===== src/rtl/plot_pkg.sv =====
// Shared constants, state encoding and helpers for the pixel-write scheduler.
package plot_pkg;

    // 160x120 screen, 3-bit colour
    localparam int X_W           = 8;
    localparam int Y_W           = 7;
    localparam int X_MAX         = 159;
    localparam int Y_MAX         = 119;
    localparam int COLOUR_W      = 3;
    localparam int SCREEN_PIXELS = (X_MAX + 1) * (Y_MAX + 1);

    typedef enum logic {
        ARB   = 1'b0,
        CLEAR = 1'b1
    } state_t;

    // Modulo-n increment used to walk the round-robin ring.
    function automatic int wrap_inc(input int v, input int n);
        return (v + 1 >= n) ? 0 : v + 1;
    endfunction

endpackage


===== src/rtl/rr_arbiter.sv =====
// Combinational round-robin pick: first eligible index strictly after ptr,
// wrapping at NUM_REQ. The pointer register lives in the caller.
module rr_arbiter #(
    parameter int NUM_REQ = 3,
    parameter int PTR_W   = $clog2(NUM_REQ)
) (
    input  logic [NUM_REQ-1:0] eligible,
    input  logic [PTR_W-1:0]   ptr,
    output logic [NUM_REQ-1:0] winner,
    output logic               valid
);
    import plot_pkg::*;

    int               idx;
    logic [PTR_W-1:0] sel;

    // Walk the ring once starting after ptr; the first hit wins.
    always_comb begin
        winner = '0;
        valid  = 1'b0;
        idx    = int'(ptr);
        sel    = '0;
        for (int i = 0; i < NUM_REQ; i++) begin
            idx = wrap_inc(idx, NUM_REQ);
            sel = PTR_W'(idx);
            if (!valid && eligible[sel]) begin
                winner[sel] = 1'b1;
                valid       = 1'b1;
            end
        end
    end

endmodule


===== src/rtl/plot_scheduler.sv =====
// Shares the VGA adapter pixel-write port between NUM_REQ round-robin
// drawing requesters and a built-in full-screen clear that preempts them.
// Every adapter write is registered; one pixel per clock at most.
module plot_scheduler #(
    parameter int NUM_REQ  = 3,
    parameter int X_W      = plot_pkg::X_W,
    parameter int Y_W      = plot_pkg::Y_W,
    parameter int X_MAX    = plot_pkg::X_MAX,
    parameter int Y_MAX    = plot_pkg::Y_MAX,
    parameter int COLOUR_W = plot_pkg::COLOUR_W
) (
    input  logic                         clk,
    input  logic                         resetn,
    input  logic [NUM_REQ-1:0]           req,
    input  logic [NUM_REQ*X_W-1:0]       req_x,
    input  logic [NUM_REQ*Y_W-1:0]       req_y,
    input  logic [NUM_REQ*COLOUR_W-1:0]  req_colour,
    output logic [NUM_REQ-1:0]           grant,
    input  logic                         clear_req,
    input  logic [COLOUR_W-1:0]          clear_colour,
    output logic                         clear_busy,
    output logic [X_W-1:0]               vga_x,
    output logic [Y_W-1:0]               vga_y,
    output logic [COLOUR_W-1:0]          vga_colour,
    output logic                         vga_plot
);
    import plot_pkg::*;

    localparam int               PTR_W  = $clog2(NUM_REQ);
    localparam logic [X_W-1:0]   X_LAST = X_W'(X_MAX);
    localparam logic [Y_W-1:0]   Y_LAST = Y_W'(Y_MAX);
    localparam logic [PTR_W-1:0] PTR_RST = PTR_W'(NUM_REQ - 1);

    typedef struct packed {
        logic [X_W-1:0]      x;
        logic [Y_W-1:0]      y;
        logic [COLOUR_W-1:0] colour;
    } pixel_t;

    // Per-requester view of the packed request buses
    pixel_t req_pix [NUM_REQ];

    for (genvar i = 0; i < NUM_REQ; i++) begin : g_unpack
        assign req_pix[i] = {req_x[i*X_W +: X_W],
                             req_y[i*Y_W +: Y_W],
                             req_colour[i*COLOUR_W +: COLOUR_W]};
    end

    state_t               state, state_n;
    logic [PTR_W-1:0]     ptr, ptr_n;
    logic [X_W-1:0]       cx, cx_n;
    logic [Y_W-1:0]       cy, cy_n;
    logic [COLOUR_W-1:0]  fill, fill_n;
    pixel_t               pix, pix_n;
    logic                 plot, plot_n;
    logic                 busy_n;
    logic [NUM_REQ-1:0]   grant_n;

    logic [NUM_REQ-1:0]   eligible;
    logic [NUM_REQ-1:0]   winner;
    logic                 win_valid;
    logic [PTR_W-1:0]     win_idx;
    pixel_t               win_pix;
    logic                 in_range;

    // A requester is masked during its own grant cycle so a held request
    // is never consumed twice.
    assign eligible = req & ~grant;

    rr_arbiter #(
        .NUM_REQ (NUM_REQ),
        .PTR_W   (PTR_W)
    ) u_arb (
        .eligible (eligible),
        .ptr      (ptr),
        .winner   (winner),
        .valid    (win_valid)
    );

    // One-hot winner to index, used for data select and the new pointer.
    always_comb begin
        win_idx = '0;
        for (int i = 0; i < NUM_REQ; i++)
            if (winner[i]) win_idx = PTR_W'(i);
    end

    assign win_pix  = req_pix[win_idx];
    assign in_range = (win_pix.x <= X_LAST) && (win_pix.y <= Y_LAST);

    // Next-state and next-output decode for ARB/CLEAR.
    always_comb begin
        state_n = state;
        ptr_n   = ptr;
        cx_n    = cx;
        cy_n    = cy;
        fill_n  = fill;
        pix_n   = pix;
        plot_n  = 1'b0;
        busy_n  = 1'b0;
        grant_n = '0;
        case (state)
            ARB: begin
                if (clear_req) begin
                    // Clear preempts; no grant on the entry edge.
                    state_n = CLEAR;
                    fill_n  = clear_colour;
                    cx_n    = '0;
                    cy_n    = '0;
                end else if (win_valid) begin
                    // Out-of-range pixels are acknowledged but not written.
                    pix_n   = win_pix;
                    plot_n  = in_range;
                    grant_n = winner;
                    ptr_n   = win_idx;
                end
            end
            CLEAR: begin
                pix_n  = {cx, cy, fill};
                plot_n = 1'b1;
                busy_n = 1'b1;
                if (cx == X_LAST) begin
                    cx_n = '0;
                    if (cy == Y_LAST) begin
                        cy_n    = '0;
                        state_n = ARB;
                    end else begin
                        cy_n = cy + Y_W'(1);
                    end
                end else begin
                    cx_n = cx + X_W'(1);
                end
            end
            default: state_n = ARB;
        endcase
    end

    // State register.
    always_ff @(posedge clk or negedge resetn) begin
        if (!resetn) state <= ARB;
        else         state <= state_n;
    end

    // Pointer, clear counters and the registered adapter outputs.
    always_ff @(posedge clk or negedge resetn) begin
        if (!resetn) begin
            ptr        <= PTR_RST;
            cx         <= '0;
            cy         <= '0;
            fill       <= '0;
            pix        <= '0;
            plot       <= 1'b0;
            clear_busy <= 1'b0;
            grant      <= '0;
        end else begin
            ptr        <= ptr_n;
            cx         <= cx_n;
            cy         <= cy_n;
            fill       <= fill_n;
            pix        <= pix_n;
            plot       <= plot_n;
            clear_busy <= busy_n;
            grant      <= grant_n;
        end
    end

    assign vga_x      = pix.x;
    assign vga_y      = pix.y;
    assign vga_colour = pix.colour;
    assign vga_plot   = plot;

endmodule


===== config.mk =====
export PLATFORM = asap7
export DESIGN_NAME = plot_scheduler
export DESIGN_NICKNAME = d
export VERILOG_FILES = /design/src/rtl/plot_pkg.sv /design/src/rtl/rr_arbiter.sv /design/src/rtl/plot_scheduler.sv
export SDC_FILE = /design/constraint.sdc
export NUM_CORES = 1
export LEC_CHECK = 0
export BUFFER_PORTS_ARGS = -buffer_cell BUFx2_ASAP7_75t_R
export CORE_MARGIN = 1.2
export CORE_UTILIZATION = 45
export CORNER = BC
export CTS_CLUSTER_DIAMETER = 20
export CTS_CLUSTER_SIZE = 16
export DETAILED_ROUTE_END_ITERATION = 12
export GPL_TIMING_DRIVEN = 1
export PLACE_DENSITY = 0.81
export SLEW_MARGIN = 10
export SYNTH_ARGS = -nofsm -noshare
export SYNTH_HDL_FRONTEND = slang
export SYNTH_SLANG_ARGS = --single-unit

===== constraint.sdc =====
# times in ps, capacitances in fF
create_clock -name clk -period 210 [get_ports clk]
set_input_delay 21 -clock clk [delete_from_list [all_inputs] [get_ports clk]]
set_output_delay 21 -clock clk [all_outputs]
set_load 1 [all_outputs]

==> Word-level counts from Yosys, hierarchy flattened <==
Cells that the tools add are included.
{ "totals": {"reg_bits": 44, "ram_bits": 0, "latch_bits": 0, "rom_bits": 0, "in_bits": 63, "n_memories": 0} }
{ "classes": {"n_bitwise": 7, "order_cmp": 12, "div": 0, "n_shift": 0, "n_mux": 47, "eq_ne": 6, "add_sub_neg": 5, "multipliers": 0, "reduce_logical": 12} }
{ "ops": {"columns": ["op", "n"], "rows": [
  ["18-bit 2-to-1 mux", 4],
  ["32-bit by 2-bit adder with 32-bit output, second input constant", 2],
  ["32-bit by 3-bit >= comparator with 1-bit output, second input constant", 2],
  ["32-bit 2-to-1 mux", 2],
  ["18-bit binary-select mux with 2-bit select", 1],
  ["18-bit case mux with 2 select lines", 1],
  ["7-bit 2-to-1 mux", 3],
  ["3-bit 2-to-1 mux", 6],
  ["1-bit 2-to-1 mux", 16],
  ["8-bit 2-to-1 mux", 2],
  ["8-bit case mux with 2 select lines", 1],
  ["7-bit case mux with 2 select lines", 1],
  ["2-bit by 3-bit less-than comparator with 1-bit output, second input constant", 3],
  ["8-bit by 1-bit adder with 8-bit output, second input constant", 1],
  ["8-bit == test, second input constant", 1],
  ["8-bit less-or-equal comparator, second input constant", 1],
  ["7-bit by 1-bit adder with 7-bit output, second input constant", 1],
  ["7-bit == test, second input constant", 1],
  ["7-bit less-or-equal comparator, second input constant", 1],
  ["1-bit binary-select mux with 2-bit select", 3],
  ["1-bit demux with 2-bit select", 3],
  ["2-bit by 1-bit >= comparator with 1-bit output, second input constant", 3],
  ["1-bit logical AND", 6],
  ["3-bit OR", 2],
  ["other kinds (14)", 22]
]} }

==> Depth between registers and ports, before layout <==
{ "depth": {"word_depth": 26, "mapped_depth": 9} }

==> Hierarchy <==
Synthesis repeated with hierarchy kept, for this count alone.
{ "unflattened": {"cells_unflattened": 318, "area_unflattened_um2": 40.591} }
{ "modules_own_cells": {"columns": ["module", "seq_area_each_um2", "instances", "cells_per_inst", "area_each_um2"], "rows": [
  ["plot_scheduler", 16.680, 1, 307, 39.556],
  ["rr_arbiter", 0.000, 1, 11, 1.035]
]} }

==> Worst setup path after synthesis <==
No wires, ideal clock.
{ "synth_path": {"path_kind": "reg2reg", "from": "reg cx[2]", "to": "reg cy[6]", "arrival_ps": 222.4, "path_slack_ps": -27.0, "path_stages_with_launch": 8, "required_time_ps": 195.5, "path_cell_list": "DFFASRHQNx1 OR5x1 BUFx3 OR5x1 AO211x2 OR4x1 XNOR2x1 AND2x4"} }
{ "synth_between": {"elab_chain_cells": 3} }
{ "synth_lines": {"columns": ["item", "line", "text"], "rows": [
  ["from (decl)", "plot_scheduler.sv:51", "logic [X_W-1:0] cx, cx_n;"],
  ["from (signal assigned)", "plot_scheduler.sv:156", "cx <= cx_n;"],
  ["8-bit == test", "plot_scheduler.sv:121", "if (cx == X_LAST) begin"],
  ["2-bit by 1-bit inequality test with 1-bit output (no line)", null, null],
  ["2-bit AND reduction (no line)", null, null],
  ["to (signal assigned)", "plot_scheduler.sv:157", "cy <= cy_n;"],
  ["to (decl)", "plot_scheduler.sv:52", "logic [Y_W-1:0] cy, cy_n;"]
]} }
No other way between the ends.
A chain may end at the register's enable or synchronous reset.

==> Final worst setup path <==
{ "layout_path": {"from": "reg grant[1]", "to": "reg pix, in the netlist vga_y[5]"} }
{ "layout_between": {"elab_chain_cells": 20, "word_cells_on_any_way": 31, "classes_between": "1 x eq/ne; 20 x mux; 5 x bitwise; 5 x reduce/logical"} }
{ "layout_lines": {"columns": ["item", "line", "text"], "rows": [
  ["from (decl)", "plot_scheduler.sv:18", "output logic [NUM_REQ-1:0] grant,"],
  ["from (signal assigned)", "plot_scheduler.sv:162", "grant <= grant_n;"],
  ["3-bit NOT (*)", "plot_scheduler.sv:68", "assign eligible = req & ~grant;"],
  ["3-bit AND (*)", "plot_scheduler.sv:68", null],
  ["1-bit binary-select mux with 2-bit select", "rr_arbiter.sv:26", "if (!valid && eligible[sel]) begin"],
  ["1-bit 2-to-1 mux (not written as such)", "rr_arbiter.sv:26", null],
  ["1-bit 2-to-1 mux", "rr_arbiter.sv:26", null],
  ["1-bit logical NOT", "rr_arbiter.sv:26", null],
  ["1-bit logical AND", "rr_arbiter.sv:26", null],
  ["1-bit 2-to-1 mux", "rr_arbiter.sv:26", null],
  ["(+3 left out)", null, null],
  ["1-bit 2-to-1 mux", "plot_scheduler.sv:84", "if (winner[i]) win_idx = PTR_W'(i);"],
  ["2-bit 2-to-1 mux", "plot_scheduler.sv:84", null],
  ["2-bit NOT with 3-bit output (not written as such)", "plot_scheduler.sv:87", "assign win_pix = req_pix[win_idx];"],
  ["18-bit binary-select mux with 2-bit select", "plot_scheduler.sv:87", null],
  ["18-bit 2-to-1 mux (not written as such) (2 in a row)", "plot_scheduler.sv:87", null],
  ["18-bit 2-to-1 mux", "plot_scheduler.sv:109", "end else if (win_valid) begin"],
  ["18-bit 2-to-1 mux", "plot_scheduler.sv:103", "if (clear_req) begin"],
  ["18-bit case mux with 2 select lines", "plot_scheduler.sv:101", "case (state)"],
  ["to (signal assigned)", "plot_scheduler.sv:159", "pix <= pix_n;"],
  ["to (decl)", "plot_scheduler.sv:54", "pixel_t pix, pix_n;"]
]} }
Every way passes the cells marked *; elsewhere a longest branch is shown, timed or not. The select of a mux whose other input is x is not followed.

==> results.py <==
metrics = {
    "run_status": {
        "outcome": "finished, final reports clean",
    },
    "floorplanning": {
        "fp.dieW_um": 12.1,
        "dieArea_um2": 147,
        "initial_core_util": 0.467,
        "io_pins": 86,
        "fp-row-count": 35,
        "core_um2": 90.8,
        "die_h_um": 12.1,
    },
    "timing": {
        "tns_ps": 0,
        "fin_crit_sh": 0.986,
        "hold_viol_final": 0,
        "final.setup_skew_ps": 4.05,
        "final_max_slew_viol_count": 0,
        "fmax_mhz": 4830,
        "min_period_ps": 207,
        "worst_pin_slew_ps": 66.7,
        "fin_ws_ps": 3.00,
        "rsz0062_at_grt": "yes",
        "setup-violations-final": 0,
        "slew_headroom": 0.792,
    },
    "global_routing": {
        "grt_overflow_total": 0,
        "grt_usage": 0.0832,
        "grt_pass1_wl_um": 1620,
        "grt_pass1_vias": 3458,
        "grt_max_degree": 33,
    },
    "layout": {
        "fillers": 515,
        "antenna_cells": 0,
        "area_delta_synth_final_pct": 30.3,
        "nNetsFinal": 551,
        "layout-drive-gt1-share": 0.373,
    },
    "logic_synthesis": {
        "yosys.area.top_type": "DFFASRHQNx1",
        "yosysUniqueCellTypes": 31,
        "yosysMostFrequentCell": "INVx1",
        "ys.flop_type": "DFFASRHQNx1",
        "synth-seq-area-share": 0.393,
        "yosys-top-cells-count": "INVx1 (57), DFFASRHQNx1 (44), AO21x1 (42), NAND2x1 (41), OA21x2 (24)",
        "synth_warnings": 1,
        "synthArstFlopShare": 1.00,
        "syn_avg_cell_area_um2": 0.127,
        "synth_top_area_frac": 0.393,
        "ys_ff_latch": 44,
        "netlist_instances": 334,
        "synth_area_leaders": "DFFASRHQNx1 (39%), AO21x1 (8.7%), NAND2x1 (8.5%), INVx1 (5.9%), OA21x2 (5.8%)",
        "netlist_area_um2": 42.4,
    },
    "critical_path": {
        "reg2reg_from": "grant[1]",
        "arrival_ps": 234,
        "r2r_cells": 7,
        "crit_fanout": 12,
        "rr_endpoint": "vga_y[5]",
        "r2r_slack_ps": 3,
        "required_ps": 237,
        "critPathKind": "flip-flop to flip-flop",
        "critPathLaunchType": "flip-flop",
        "cp-end-kind": "flip-flop",
    },
    "drt": {
        "m3_length_um": 483,
        "drtIter0Drc": 85,
        "viasPerCell": 6.28,
        "vias": 3506,
        "drt_wl_total_um": 994,
        "wl_m4_um": 122,
        "m2Wirelength_um": 331,
        "ant_nets": 0,
        "drcViolationCount": 0,
        "post_drt_wl_per_cell_um": 1.78,
        "dr.pass1.iters": 4,
    },
    "hold_path": {
        "worstHoldPathType": "input pin to flip-flop",
        "worstHoldPathCells": 4,
        "hold_start": "req_x[20]",
        "min_to": "vga_x[4]",
    },
    "clock_network": {
        "clock_latency_ps": 40,
        "clkTransAtPathRegs_ps": 26,
        "tritoncts": "done",
        "ctsLongestPathBuffers": 2,
        "numCtsBuffers": 5,
        "root_buffer": "BUFx2",
        "clock-sinks": 44,
        "htree_levels": 2,
    },
    "placed_design": {
        "hpwlAfterDp_um": 822,
        "port-buffer-count": 85,
        "routabilityCongestion": 0.587,
        "dpl_worst_slack_ps": 4.47,
    },
    "power": {
        "ir_drop_v": 0.00564,
        "leakage_uw": 0.0281,
        "power.density_mw_per_mm2": 20000,
    },
    "flow_run": {
        "drv_cap": 0,
    },
}
==> report_power, final <==
part           switching [µW]  internal (µW)  leakage, µW  total (µW)
combinational             267            284       0.0227         551
sequential               43.5            338      0.00484         381
clock                    96.1           75.1     0.000522         171
total                     407            697       0.0281        1100
==> repair_timing <==
action / 4_1_cts / 5_1_grt
setup buffers: 0 / 2
hold buffers: 8 / 0
endpoints found under the setup margin: 0 / 13
hold endpoints to repair: 21 / 0
resized for setup: 0 / 1
==> flip-flops by register name, summed over array words and instances (netlist names) <==
| signal | count |
|---|---|
| cx | 8 |
| state | 1 |
| ptr | 2 |
| vga_x | 8 |
| clear_busy | 1 |
| vga_y | 7 |
| fill | 3 |
| vga_colour | 3 |
| cy | 7 |
| grant | 3 |
| vga_plot | 1 |
==> worst max-delay path by stage <==
stage                    end     start  slack (ps)
floorplan              cy[6]     cx[2]         -21
global placement       cy[6]     cx[2]           8
detailed placement  vga_plot  grant[1]           4
CTS                 vga_plot  grant[1]           1
global route           cy[6]     cx[3]          -3
finish              vga_y[5]  grant[1]           3
==> metal layers <==
layer	vias up	share of wire	global-route usage
M3	260	0.49	0.169
M6	0	0	0
M7	-	0	0
M5	0	0.056	0.0297
M2	1805	0.33	0.177
M1	1379	-	-
M4	62	0.12	0.0301
==> final cells by class <==
cell class                 instances  area, µm²  share of cell area
multi-input combinational        211       21.6               0.390
sequential                        44       16.7               0.302
timing repair buffer             125       9.81               0.178
inverter                          57       2.49              0.0451
tap                               70       2.04              0.0370
tie                               44       1.92              0.0348
clock buffer                       7      0.714              0.0129
==> placed cells by master (no fill, tap or decap), drive strengths merged <==
| master | n |
|---|---|
| BUF | 132 |
| INV | 57 |
| DFFASRHQN | 44 |
| TIEHI | 44 |
| AO21 | 42 |
| NAND2 | 41 |
| OA21 | 24 |
| OR3 | 21 |
| OAI21 | 12 |
| OA211 | 11 |
| AND3 | 8 |
| AOI22 | 6 |
| AND2 | 6 |
| AOI21 | 5 |
| OR2 | 5 |
| NOR2 | 5 |
| AO32 | 4 |
| AOI211 | 4 |
| XNOR2 | 4 |
| NAND3 | 2 |
| AND5 | 2 |
| AO221 | 2 |
| OR5 | 2 |
| OR4 | 2 |
| AOI221 | 1 |
| OAI22 | 1 |
| AO211 | 1 |
==> metrics by stage <==
step / utilization / std cells / total power [µW] / hold slack, ps / area, µm²
floorplan: - / 377 / 787 / -4.79 / 44.4
global placement: 0.592 / 541 / 928 / 29.3 / 53.7
detailed placement: 0.592 / 541 / 935 / 30.6 / 53.7
CTS: 0.606 / 556 / 1100 / 1.53 / 55.0
global route: 0.608 / 558 / 1140 / 1.37 / 55.2
finish: 0.608 / 558 / 1100 / 2.54 / 55.2
==> worst max-delay path, stage by stage, from the launching register on <==
cell and delay, ps:
DFFASRHQNx1 58, AOI22x1 16, AO21x1 24, NAND2x1 30, BUFx3 23, AO21x1 14
AO21x1 13, OA21x2 15
==> cells by family after synthesis <==
kind of cell,share of synthesized area
XOR/XNOR,0.0158
other,0.00103
flip-flops,0.393
buffers and inverters,0.0973
AO/OA/AOI/OAI,0.290
AND/OR/NAND/NOR,0.202
Note: power is estimated with default switching activity, not from simulation.
